File: src/rtl/seven_seg_scan_ctrl.sv
// rtl/seven_seg_scan_ctrl.sv - 4-digit seven-segment scan controller with guard blanking and frame-aligned updates
// Optional leading-zero blanking is enabled by defining SEVSEG_LZB_EN.
module seven_seg_scan_ctrl #(
  parameter int REFRESH_DIV = 100000,
  parameter int GUARD       = 16
) (
  input  logic        clk,
  input  logic        rst,
  input  logic [15:0] value,
  input  logic [3:0]  digit_en,
  input  logic        load,
  output logic [3:0]  num,
  output logic [1:0]  digit,
  output logic        en,
  output logic        frame_done
);

  localparam int TW = (REFRESH_DIV > 1) ? $clog2(REFRESH_DIV) : 1;
  localparam logic [TW-1:0] TICK_MAX = TW'(REFRESH_DIV - 1);
  localparam logic [TW-1:0] GUARD_T  = TW'(GUARD);

  logic [TW-1:0] tick_cnt, tick_nxt;
  logic [1:0]    digit_nxt;
  logic [15:0]   act_word, act_word_nxt, pend_word, pend_word_nxt;
  logic [3:0]    act_mask, act_mask_nxt, pend_mask, pend_mask_nxt;
  logic          pend_valid, pend_valid_nxt;
  logic          boundary;
  logic [3:0]    nib, num_nxt;
  logic          en_nxt;
`ifdef SEVSEG_LZB_EN
  logic [3:0]    lz;
`endif

  always_comb begin
    tick_nxt       = tick_cnt + 1'b1;
    digit_nxt      = digit;
    boundary       = 1'b0;
    act_word_nxt   = act_word;
    act_mask_nxt   = act_mask;
    pend_word_nxt  = pend_word;
    pend_mask_nxt  = pend_mask;
    pend_valid_nxt = pend_valid;

    if (tick_cnt == TICK_MAX) begin
      tick_nxt  = '0;
      digit_nxt = digit + 2'd1;
      boundary  = (digit == 2'd3);
    end

    // A load landing on the boundary edge goes straight to the active word.
    if (boundary && load) begin
      act_word_nxt   = value;
      act_mask_nxt   = digit_en;
      pend_valid_nxt = 1'b0;
    end else begin
      if (boundary && pend_valid) begin
        act_word_nxt   = pend_word;
        act_mask_nxt   = pend_mask;
        pend_valid_nxt = 1'b0;
      end
      if (load) begin
        pend_word_nxt  = value;
        pend_mask_nxt  = digit_en;
        pend_valid_nxt = 1'b1;
      end
    end

    nib     = act_word_nxt[{digit_nxt, 2'b00} +: 4];
    num_nxt = (nib >= 4'hB && nib <= 4'hE) ? 4'hF : nib;
`ifdef SEVSEG_LZB_EN
    lz[3] = (act_word_nxt[15:12] == 4'h0);
    lz[2] = lz[3] && (act_word_nxt[11:8] == 4'h0);
    lz[1] = lz[2] && (act_word_nxt[7:4] == 4'h0);
    lz[0] = 1'b0;
    if (lz[digit_nxt]) num_nxt = 4'hA;
`endif
    en_nxt = act_mask_nxt[digit_nxt] && ((GUARD == 0) || (tick_nxt >= GUARD_T));
  end

  always_ff @(posedge clk or posedge rst) begin
    if (rst) begin
      tick_cnt   <= '0;
      digit      <= 2'd0;
      act_word   <= 16'h0000;
      act_mask   <= 4'b0000;
      pend_word  <= 16'h0000;
      pend_mask  <= 4'b0000;
      pend_valid <= 1'b0;
      num        <= 4'h0;
      en         <= 1'b0;
      frame_done <= 1'b0;
    end else begin
      tick_cnt   <= tick_nxt;
      digit      <= digit_nxt;
      act_word   <= act_word_nxt;
      act_mask   <= act_mask_nxt;
      pend_word  <= pend_word_nxt;
      pend_mask  <= pend_mask_nxt;
      pend_valid <= pend_valid_nxt;
      num        <= num_nxt;
      en         <= en_nxt;
      frame_done <= boundary;
    end
  end

endmodule

File: config.mk
export PLATFORM = asap7
export DESIGN_NAME = seven_seg_scan_ctrl
export DESIGN_NICKNAME = d
export VERILOG_FILES = /design/src/rtl/seven_seg_scan_ctrl.sv
export SDC_FILE = /design/constraint.sdc
export NUM_CORES = 1
export LEC_CHECK = 0
export ABC_AREA = 1
export ABC_CLOCK_PERIOD_IN_PS = 600
export BUFFER_PORTS_ARGS = -buffer_cell BUFx3_ASAP7_75t_R
export CAP_MARGIN = 40
export CORE_MARGIN = 1.2
export CORE_UTILIZATION = 40
export CORNER = WC
export CTS_CLUSTER_SIZE = 40
export DETAILED_ROUTE_END_ITERATION = 16
export HOLD_SLACK_MARGIN = 10.0
export PLACE_DENSITY = 0.68
export SYNTH_ARGS = -nofsm -noshare
export SYNTH_HDL_FRONTEND = slang
export SYNTH_SLANG_ARGS = --single-unit
File: constraint.sdc
# times in ps, capacitances in fF
create_clock -name clk -period 600 [get_ports clk]
set_input_delay 60 -clock clk [delete_from_list [all_inputs] [get_ports clk]]
set_output_delay 60 -clock clk [all_outputs]
set_load 1 [all_outputs]
==> flow_summary.json, run 1 <==
{
  "initial_core_util": 0.4153,
  "diodes": 0,
  "wl_m3_um": 472,
  "yosys-top-cells-area": "DFFASRHQNx1, AO21x1, OAI21x1",
  "ys_seq_area_frac": 0.4368,
  "rsz0062_at_grt": "no",
  "ys_dominant_reg_cell": "DFFASRHQNx1",
  "tightest_slew_ps": 223.1,
  "drt-m2-wl_um": 432,
  "clk_latency_ps": 91,
  "p_leak_nw": 703.7,
  "fin_crit_sh": 0.9594,
  "skew_ps": 6.567,
  "cts_tree": "done",
  "vias": 3791,
  "clkPwrFrac": 0.422,
  "avgViaCountPerCell": 6.056,
  "overflow": 0,
  "synthDistinctLibCells": 32,
  "gp_congestion": 0.5819,
  "synth_xor_area_frac": 0.03080,
  "drv_slew": 0,
  "synthSimpleGateAreaFrac": 0.2408,
  "h-tree-depth": 3,
  "setup_viol": 0,
  "tns_ps": 0,
  "netlist_area_um2": 57.29,
  "grt_max_degree": 49,
  "ys_seq_elements": 66,
  "port_buffers": 30,
  "p_sw_frac": 0.2683,
  "wl_mm": 1.015,
  "drt_iter0_drc": 67,
  "numCtsBuffers": 9,
  "slew_headroom": 0.3028,
  "grt_pass1_vias": 3548,
  "cap_violations": 0,
  "synth.avg_cell_area_um2": 0.1411,
  "grt_first_pass_wirelength_mm": 1.693,
  "reg2reg_slack_ps": 24,
  "antenna_left": 0,
  "rows": 43,
  "clock_sinks": 66,
  "drtPass1Iterations": 4,
  "grtUsageTotal": 0.06331,
  "min_period_ps": 575.6,
  "drive_above_1_share": 0.2574,
  "hold_path_class": "primary input to asynchronous set/reset pin",
  "utilization": 0.4984,
  "die_y_um": 14.37,
  "dpl.hpwl_um": 762,
  "p_sw_mw": 0.05161,
  "yosysTopAreaCell": "DFFASRHQNx1",
  "synthAdderAreaFrac": 0,
  "syn-instance-count": 406,
  "async_reset_ff_frac": 1.000,
  "area_growth_pct": 20.00,
  "status": "complete, no violations",
  "fmax_ghz": 1.737,
  "endpoint_kind": "register",
  "routed.top_layer": "M5",
  "p_per_area_mw_per_mm2": 2798,
  "wl_m4_um": 76,
  "p_int_mw": 0.1401,
  "path_class": "register to register",
  "ys_warn_count": 1,
  "cp.required_ps": 661,
  "dieArea_um2": 206.4,
  "crit_fanout": 40,
  "worst_ep_arrival_time_ps": 636,
  "synth_comb_area_leader": "simple AND/OR/NAND/NOR gates",
  "cts.clk_slew.worst_paths_ps": 31,
  "cts_buffer_depth": 2,
  "drc_errors": 0,
  "synth_compound_area_frac": 0.2097,
  "cts-root-buf": "BUFx4",
  "p_seq_frac": 0.434,
  "io_pins": 31,
  "num-nets-final": 558,
  "hold_viol": 0,
  "crit_path_start_kind": "register",
  "synth_top_area_frac": 0.4368,
  "ir_worst_vdd_mv": 1.494,
  "core_area_um2": 137.9,
  "die_w_um": 14.37,
  "avgRoutedWirePerCell_um": 1.621,
  "pwr-share-comb": 0.144
}
==> routing by layer <==
layer	track usage	vias up
M1	-	1494
M2	0.1521	2112
M3	0.1172	157
M4	0.01668	28
M5	0.02511	0
M6	0	0
M7	0	-
==> flip-flops by register name, indices dropped and copies added (netlist names) <==
name        cells
tick_cnt       17
act_word       16
pend_word      16
act_mask        4
num             4
pend_mask       4
digit           2
en              1
frame_done      1
pend_valid      1
==> cells in the final DEF (no fill, tap or decap), types with 2 or more instances in the layout <==
cell,instances
BUFx3,35
INVx2,2
AND4x1,5
OA21x2,2
INVx1,56
INVx3,4
AOI21x1,25
XOR2x2,11
NOR3x1,2
BUFx8,3
NOR2x1,38
OR3x1,4
DFFASRHQNx1,66
AO21x1,56
AND2x2,17
BUFx10,3
TIEHIx1,66
BUFx4,9
AND2x4,3
BUFx2,35
NAND2x2,3
NAND2x1,24
NAND3x1,14
NOR2x2,7
AND3x1,10
OAI21x1,33
==> final cells by class <==
cell class	count	area (um^2)
Clock buffer	16	1.997
Fill cell	687	69.18
Inverter	63	2.945
Multi-Input combinational cell	259	27.57
Sequential cell	66	25.02
Tap cell	86	2.508
Tie cell	66	2.887
Timing Repair Buffer	70	5.817
==> final timing paths <==
check                       startpoint       endpoint  cells after the start
setup reg to reg           tick_cnt[0]         num[1]                     14
hold / removal                     rst    tick_cnt[2]                      2
hold reg to reg            tick_cnt[3]    tick_cnt[3]                      1
min in group clk           digit_en[3]   pend_mask[3]                      3
setup / recovery           tick_cnt[0]         num[1]                     14
max in group asynchronous          rst  pend_word[12]                      3
==> synth_stat cells, types with 2 or more instances <==
master,instances
INVx2,2
AND3x1,10
DFFASRHQNx1,66
NOR2x1,38
NOR3x1,2
AO21x1,56
BUFx6f,2
NAND3x1,14
AND2x4,3
XOR2x2,11
INVx3,3
NAND2x2,3
BUFx3,2
INVx1,57
NAND2x1,24
NOR2x2,7
OAI21x1,33
AND2x2,17
OA21x2,2
AOI21x1,25
BUFx2,11
AND4x1,5
OR3x1,4
==> worst max-delay path, stage by stage, from the launching register on <==
cell and delay (ps):
DFFASRHQNx1 102, NOR2x2 36, NAND2x2 35, INVx4 21
AND3x4 43, NAND3x2 31, NOR2x2 25, BUFx10 52
AND2x2 44, OAI21x1 19, AOI21x1 22, NOR2x2 27
NOR2x2 25, AND2x4 33, OAI21x1 17
==> stage by stage <==
stage / cells / setup slack, ps / total power [mW] / instance area, um^2 / hold WS, ps
after floorplan: 471 / 52.74 / 0.1050 / 60.13 / 69.35
after global placement: 586 / 15.99 / 0.1110 / 64.91 / 88.57
after detailed placement: 586 / 6.804 / 0.1114 / 64.91 / 89.87
after CTS: 623 / 4.281 / 0.1938 / 68.44 / 17.86
after global routing: 626 / 0.001998 / 0.1999 / 68.74 / 14.38
final: 626 / 24.37 / 0.1924 / 68.74 / 17.01
==> timing repair <==
action,CTS,global route
setup buffers,0,3
setup endpoints to repair,0,3
gates resized for setup,0,4
hold buffers,21,0
hold endpoints to repair,39,0
==> power groups by stage <==
stage	Sequential (mW)	Combinational, mW	Clock, mW
floorplan	0.0852	0.0198	0
global placement	0.0854	0.0256	0
detailed placement	0.0855	0.0259	0
CTS	0.0836	0.0278	0.0825
global route	0.0838	0.0294	0.0867
finish	0.0836	0.0277	0.0811
==> cell families after synthesis <==
group / after synthesis
simple gates: 131
compound gates: 117
buf+inv: 80
flops: 66
xor+xnor: 11
other cells: 1
No activity file was read; power rests on OpenSTA's default activity.
==> run 2, diff against run 1 <==
- ABC_CLOCK_PERIOD_IN_PS: 600 -> 670
- clock period: 600 -> 670 ps (I/O delays scaled with it)
==> flow_summary.json, run 2 (same netlist as run 1, synthesis figures left out) <==
{
  "status": "complete, no violations",
  "tns_ps": 0,
  "cts.clk_slew.worst_paths_ps": 32,
  "vias": 3759,
  "largest_registers": "tick_cnt x17, act_word x16, pend_word x16",
  "grt_first_pass_wirelength_mm": 1.682,
  "drive_above_1_share": 0.2448,
  "path_class": "register to register",
  "fmax_ghz": 1.646,
  "crit_path_start_kind": "register",
  "rows": 43,
  "numCtsBuffers": 9,
  "avgViaCountPerCell": 6.092,
  "initial_core_util": 0.4153,
  "cts-root-buf": "BUFx4",
  "power.total_mw": 0.1603,
  "fin_cells": 617,
  "wl_m3_um": 471,
  "utilization": 0.4905,
  "tightest_slew_ps": 211.8,
  "dpl.hpwl_um": 748.6,
  "p_per_area_mw_per_mm2": 2369,
  "top_register": "tick_cnt",
  "gp_congestion": 0.5763,
  "placed_cells": 581,
  "cts.repair.resized": 0,
  "die_w_um": 14.37,
  "grt_max_degree": 43,
  "num-nets-final": 550,
  "port_buffers": 30,
  "overflow": 0,
  "hold_path_class": "primary input to asynchronous set/reset pin",
  "area_growth_pct": 18.10,
  "slowest_delay_ps": 112,
  "worst_ep_arrival_time_ps": 668,
  "ir_worst_vdd_mv": 1.013,
  "drtPass1Iterations": 3,
  "cts_buffer_depth": 2,
  "final_cell_mix": "DFFASRHQNx1, TIEHIx1, INVx1, AO21x1, NOR2x1",
  "slew_headroom": 0.3381,
  "grtUsageTotal": 0.06201,
  "clk_latency_ps": 89,
  "crit_fanout": 13,
  "skew_ps": 5.567,
  "antenna_left": 0,
  "setup_viol": 0,
  "fin_crit_sh": 0.9066,
  "clock_sinks": 66,
  "largest_register_ffs": 17,
  "avgRoutedWirePerCell_um": 1.627,
  "path_common_cell": "NOR2x2",
  "worst_path_max_delay_cell": "DFFASRHQNx1",
  "cp.required_ps": 731,
  "hold_viol": 0,
  "diodes": 0,
  "drt_iter0_drc": 85,
  "wl_m4_um": 72,
  "drv_slew": 0,
  "h-tree-depth": 3,
  "min_period_ps": 607.4,
  "rsz0062_at_grt": "no",
  "die_y_um": 14.37,
  "p_leak_nw": 676.9,
  "io_pins": 31,
  "cts_tree": "done",
  "dieArea_um2": 206.4,
  "core_area_um2": 137.9,
  "drc_errors": 0,
  "grt_pass1_vias": 3558,
  "drt-m2-wl_um": 425,
  "cap_violations": 0,
  "wl_mm": 1.004,
  "endpoint_kind": "register",
  "crit_chain": "NOR2x2 -> NAND2x2 -> INVx4 -> AND3x4 -> NAND3x2 -> NOR2x2 -> BUFx6f -> AND2x2 -> OAI21x1 -> AOI21x1 -> NOR2x2 -> NOR2x2 -> AND2x4 -> OAI21x1"
}
==> run 2: power breakdown <==
part           internal (mW)  switching [mW]  total, mW
Clock                 0.0299          0.0308     0.0607
Combinational         0.0109          0.0134     0.0248
Sequential            0.0720         0.00264     0.0748
Total                  0.113          0.0468      0.160
==> run 2: path summary, 6_finish.rpt <==
check	slack [ps]	cells past startpoint	from	endpoint
max in group asynchronous	471	3	rst	pend_mask[1]
min reg2reg	92	0	tick_cnt[0]	tick_cnt[0]
min in group clk	30	3	value[6]	act_word[6]
min	12	2	rst	pend_word[15]
max	63	14	tick_cnt[0]	num[0]
max reg2reg	63	14	tick_cnt[0]	num[0]
==> run 2: worst max-delay path, delay by kind of cell (launching register included) <==
| family | cells | cell delay, ps |
|---|---|---|
| AO/OA/AOI/OAI | 3 | 62 |
| buffers and inverters | 2 | 73 |
| flip-flops | 1 | 112 |
| AND/OR/NAND/NOR | 9 | 326 |
==> run 2: final cells by class <==
class / count / area (um^2)
clock inverters: 2 / 0.1458
inverters: 63 / 2.945
tie cells: 66 / 2.887
multi-input cells: 259 / 27.57
repair buffers: 62 / 5.161
flip-flops and latches: 66 / 25.02
well taps: 86 / 2.508
clock buffers: 13 / 1.414
fillers: 699 / 70.28
==> run 2: per-stage QoR <==
step	hold slack (ps)	area, um^2	worst slack, ps
2_1_floorplan	76.35	60.13	122.7
3_5_place_dp	91.56	64.56	66.93
5_1_grt	16.27	67.65	38.37
4_1_cts	16.42	67.65	63.19
3_3_place_gp	88.47	64.56	77.75
6_report	12.04	67.65	62.56
==> run 2: per-layer routing <==
| layer | track usage | vias up | share of wire |
|---|---|---|---|
| M1 | - | 1476 | - |
| M2 | 0.1518 | 2098 | 0.42 |
| M3 | 0.1140 | 160 | 0.47 |
| M4 | 0.01327 | 25 | 0.072 |
| M5 | 0.02550 | 0 | 0.035 |
| M6 | 0 | 0 | 0 |
| M7 | 0 | - | 0 |
==> run 2: repair_timing <==
item / in CTS / in global routing
hold buffers: 21 / 0
hold endpoints to repair: 35 / 0
setup buffers: 0 / 0
setup endpoints to repair: 0 / 0
==> run 3, diff against run 2 <==
- REMOVE_ABC_BUFFERS: default -> 1
==> flow_summary.json, run 3 (same netlist as run 1, synthesis figures left out) <==
{
  "status": "complete, no violations",
  "place_area_um2": 64.37,
  "fmax_ghz": 1.659,
  "ir_worst_vdd_mv": 1.157,
  "cts_buffer_depth": 2,
  "grt_pass1_vias": 3643,
  "dpl_worst_slack_ps": 68.15,
  "cts.clk_slew.worst_paths_ps": 31,
  "port_buffers": 30,
  "fillCellCount": 723,
  "slew_headroom": 0.3171,
  "area_growth_pct": 18.45,
  "p_leak_nw": 676.6,
  "num-nets-final": 549,
  "drt_iter0_drc": 76,
  "grt_max_degree": 47,
  "fin_area_um2": 67.86,
  "cts_tree": "done",
  "avgViaCountPerCell": 6.332,
  "fin_ws_ps": 67.15,
  "slowest_delay_ps": 113,
  "cts_setup_buffers": 0,
  "tns_ps": 0,
  "fin_crit_sh": 0.8998,
  "grt_first_pass_wirelength_mm": 1.730,
  "initial_core_util": 0.4153,
  "cts-root-buf": "BUFx4",
  "p_per_area_mw_per_mm2": 2537,
  "diodes": 0,
  "crit_chain": "NOR2x2 -> NAND2x2 -> INVx4 -> AND3x4 -> AND2x4 -> XOR2x2 -> BUFx2 -> OAI21x1 -> AO21x1 -> NAND2x1 -> OAI21x1 -> OAI21x1",
  "vias": 3907,
  "dieArea_um2": 206.4,
  "io_pins": 31,
  "final_cell_mix": "DFFASRHQNx1, TIEHIx1, INVx1, AO21x1, NOR2x1",
  "antenna_left": 0,
  "min_period_ps": 602.9,
  "wl_mm": 1.045,
  "overflow": 0,
  "setup_viol": 0,
  "die_y_um": 14.37,
  "h-tree-depth": 3,
  "hold_viol": 0,
  "gp_congestion": 0.5637,
  "cap_violations": 0,
  "clock_sinks": 66,
  "rows": 43,
  "crit_fanout": 7,
  "worst_ep_arrival_time_ps": 667,
  "grtUsageTotal": 0.06438,
  "placed_cells": 580,
  "drive_above_1_share": 0.2448,
  "core_area_um2": 137.9,
  "tightest_slew_ps": 218.5,
  "drv_slew": 0,
  "crit_path_start_kind": "register",
  "avgRoutedWirePerCell_um": 1.694,
  "skew_ps": 6.256,
  "largest_registers": "tick_cnt x17, act_word x16, pend_word x16",
  "rsz0062_at_grt": "no",
  "hold_path_class": "primary input to asynchronous set/reset pin",
  "numCtsBuffers": 9,
  "path_common_cell": "OAI21x1",
  "dpl.hpwl_um": 759.2,
  "fin_cells": 617,
  "drc_errors": 0,
  "worst_path_max_delay_cell": "DFFASRHQNx1",
  "drtPass1Iterations": 3,
  "path_class": "register to register",
  "clk_latency_ps": 92,
  "cts.repair.resized": 0,
  "top_register": "tick_cnt",
  "die_w_um": 14.37,
  "largest_register_ffs": 17,
  "endpoint_kind": "register",
  "holdBufCountCts": 21,
  "cp.required_ps": 734
}
[run 3: report_power, final]
| part | switching [mW] | leakage (nW) | total (mW) | internal, mW |
|---|---|---|---|---|
| clock network | 0.0327 | 34.7 | 0.0724 | 0.0397 |
| logic | 0.0136 | 488 | 0.0250 | 0.0108 |
| registers | 0.00262 | 154 | 0.0748 | 0.0720 |
| total | 0.0490 | 677 | 0.172 | 0.122 |
[run 3: cell type report]
class | instances | area (um^2) | share of cell area
Clock buffer | 14 | 1.779 | 0.02621
Clock inverter | 2 | 0.1750 | 0.002578
Inverter | 63 | 2.945 | 0.04340
Multi-Input combinational cell | 259 | 27.57 | 0.4063
Sequential cell | 66 | 25.02 | 0.3687
Tap cell | 86 | 2.508 | 0.03696
Tie cell | 66 | 2.887 | 0.04254
Timing Repair Buffer | 61 | 4.972 | 0.07327
[run 3: path summary, 6_finish.rpt]
kind,startpoint,endpoint,slack [ps],cells after the start
hold / removal,rst,tick_cnt[6],21,2
min in group clk,value[15],pend_word[15],27,3
max in group asynchronous,rst,pend_word[13],479,3
setup / recovery,tick_cnt[0],num[0],67,12
hold reg to reg,tick_cnt[0],tick_cnt[0],92,0
setup reg to reg,tick_cnt[0],num[0],67,12
[run 3: through the flow]
stage | hold slack (ps) | util | power, mW
after detailed placement | 92.25 | 0.4667 | 0.09976
after floorplan | 76.39 | - | 0.09404
after global routing | 17.52 | 0.4920 | 0.1782
final | 20.71 | 0.4920 | 0.1721
after global placement | 88.42 | 0.4667 | 0.09944
after CTS | 20.25 | 0.4920 | 0.1732
[run 3: worst max-delay path: cells and delay by family (launching register included)]
family / cells / cell delay, ps
simple gates: 5 / 192
flops: 1 / 113
compound gates: 4 / 105
buf+inv: 2 / 83
xor+xnor: 1 / 78
[run 3: routing by layer]
layer	GRT usage	vias up	routed length (um)	share of wire
M3	0.1229	177	500	0.48
M1	-	1475	-	-
M5	0.02748	0	37	0.035
M2	0.1521	2228	431	0.41
M4	0.01308	27	76	0.073
M7	0	-	0	0
M6	0	0	0	0
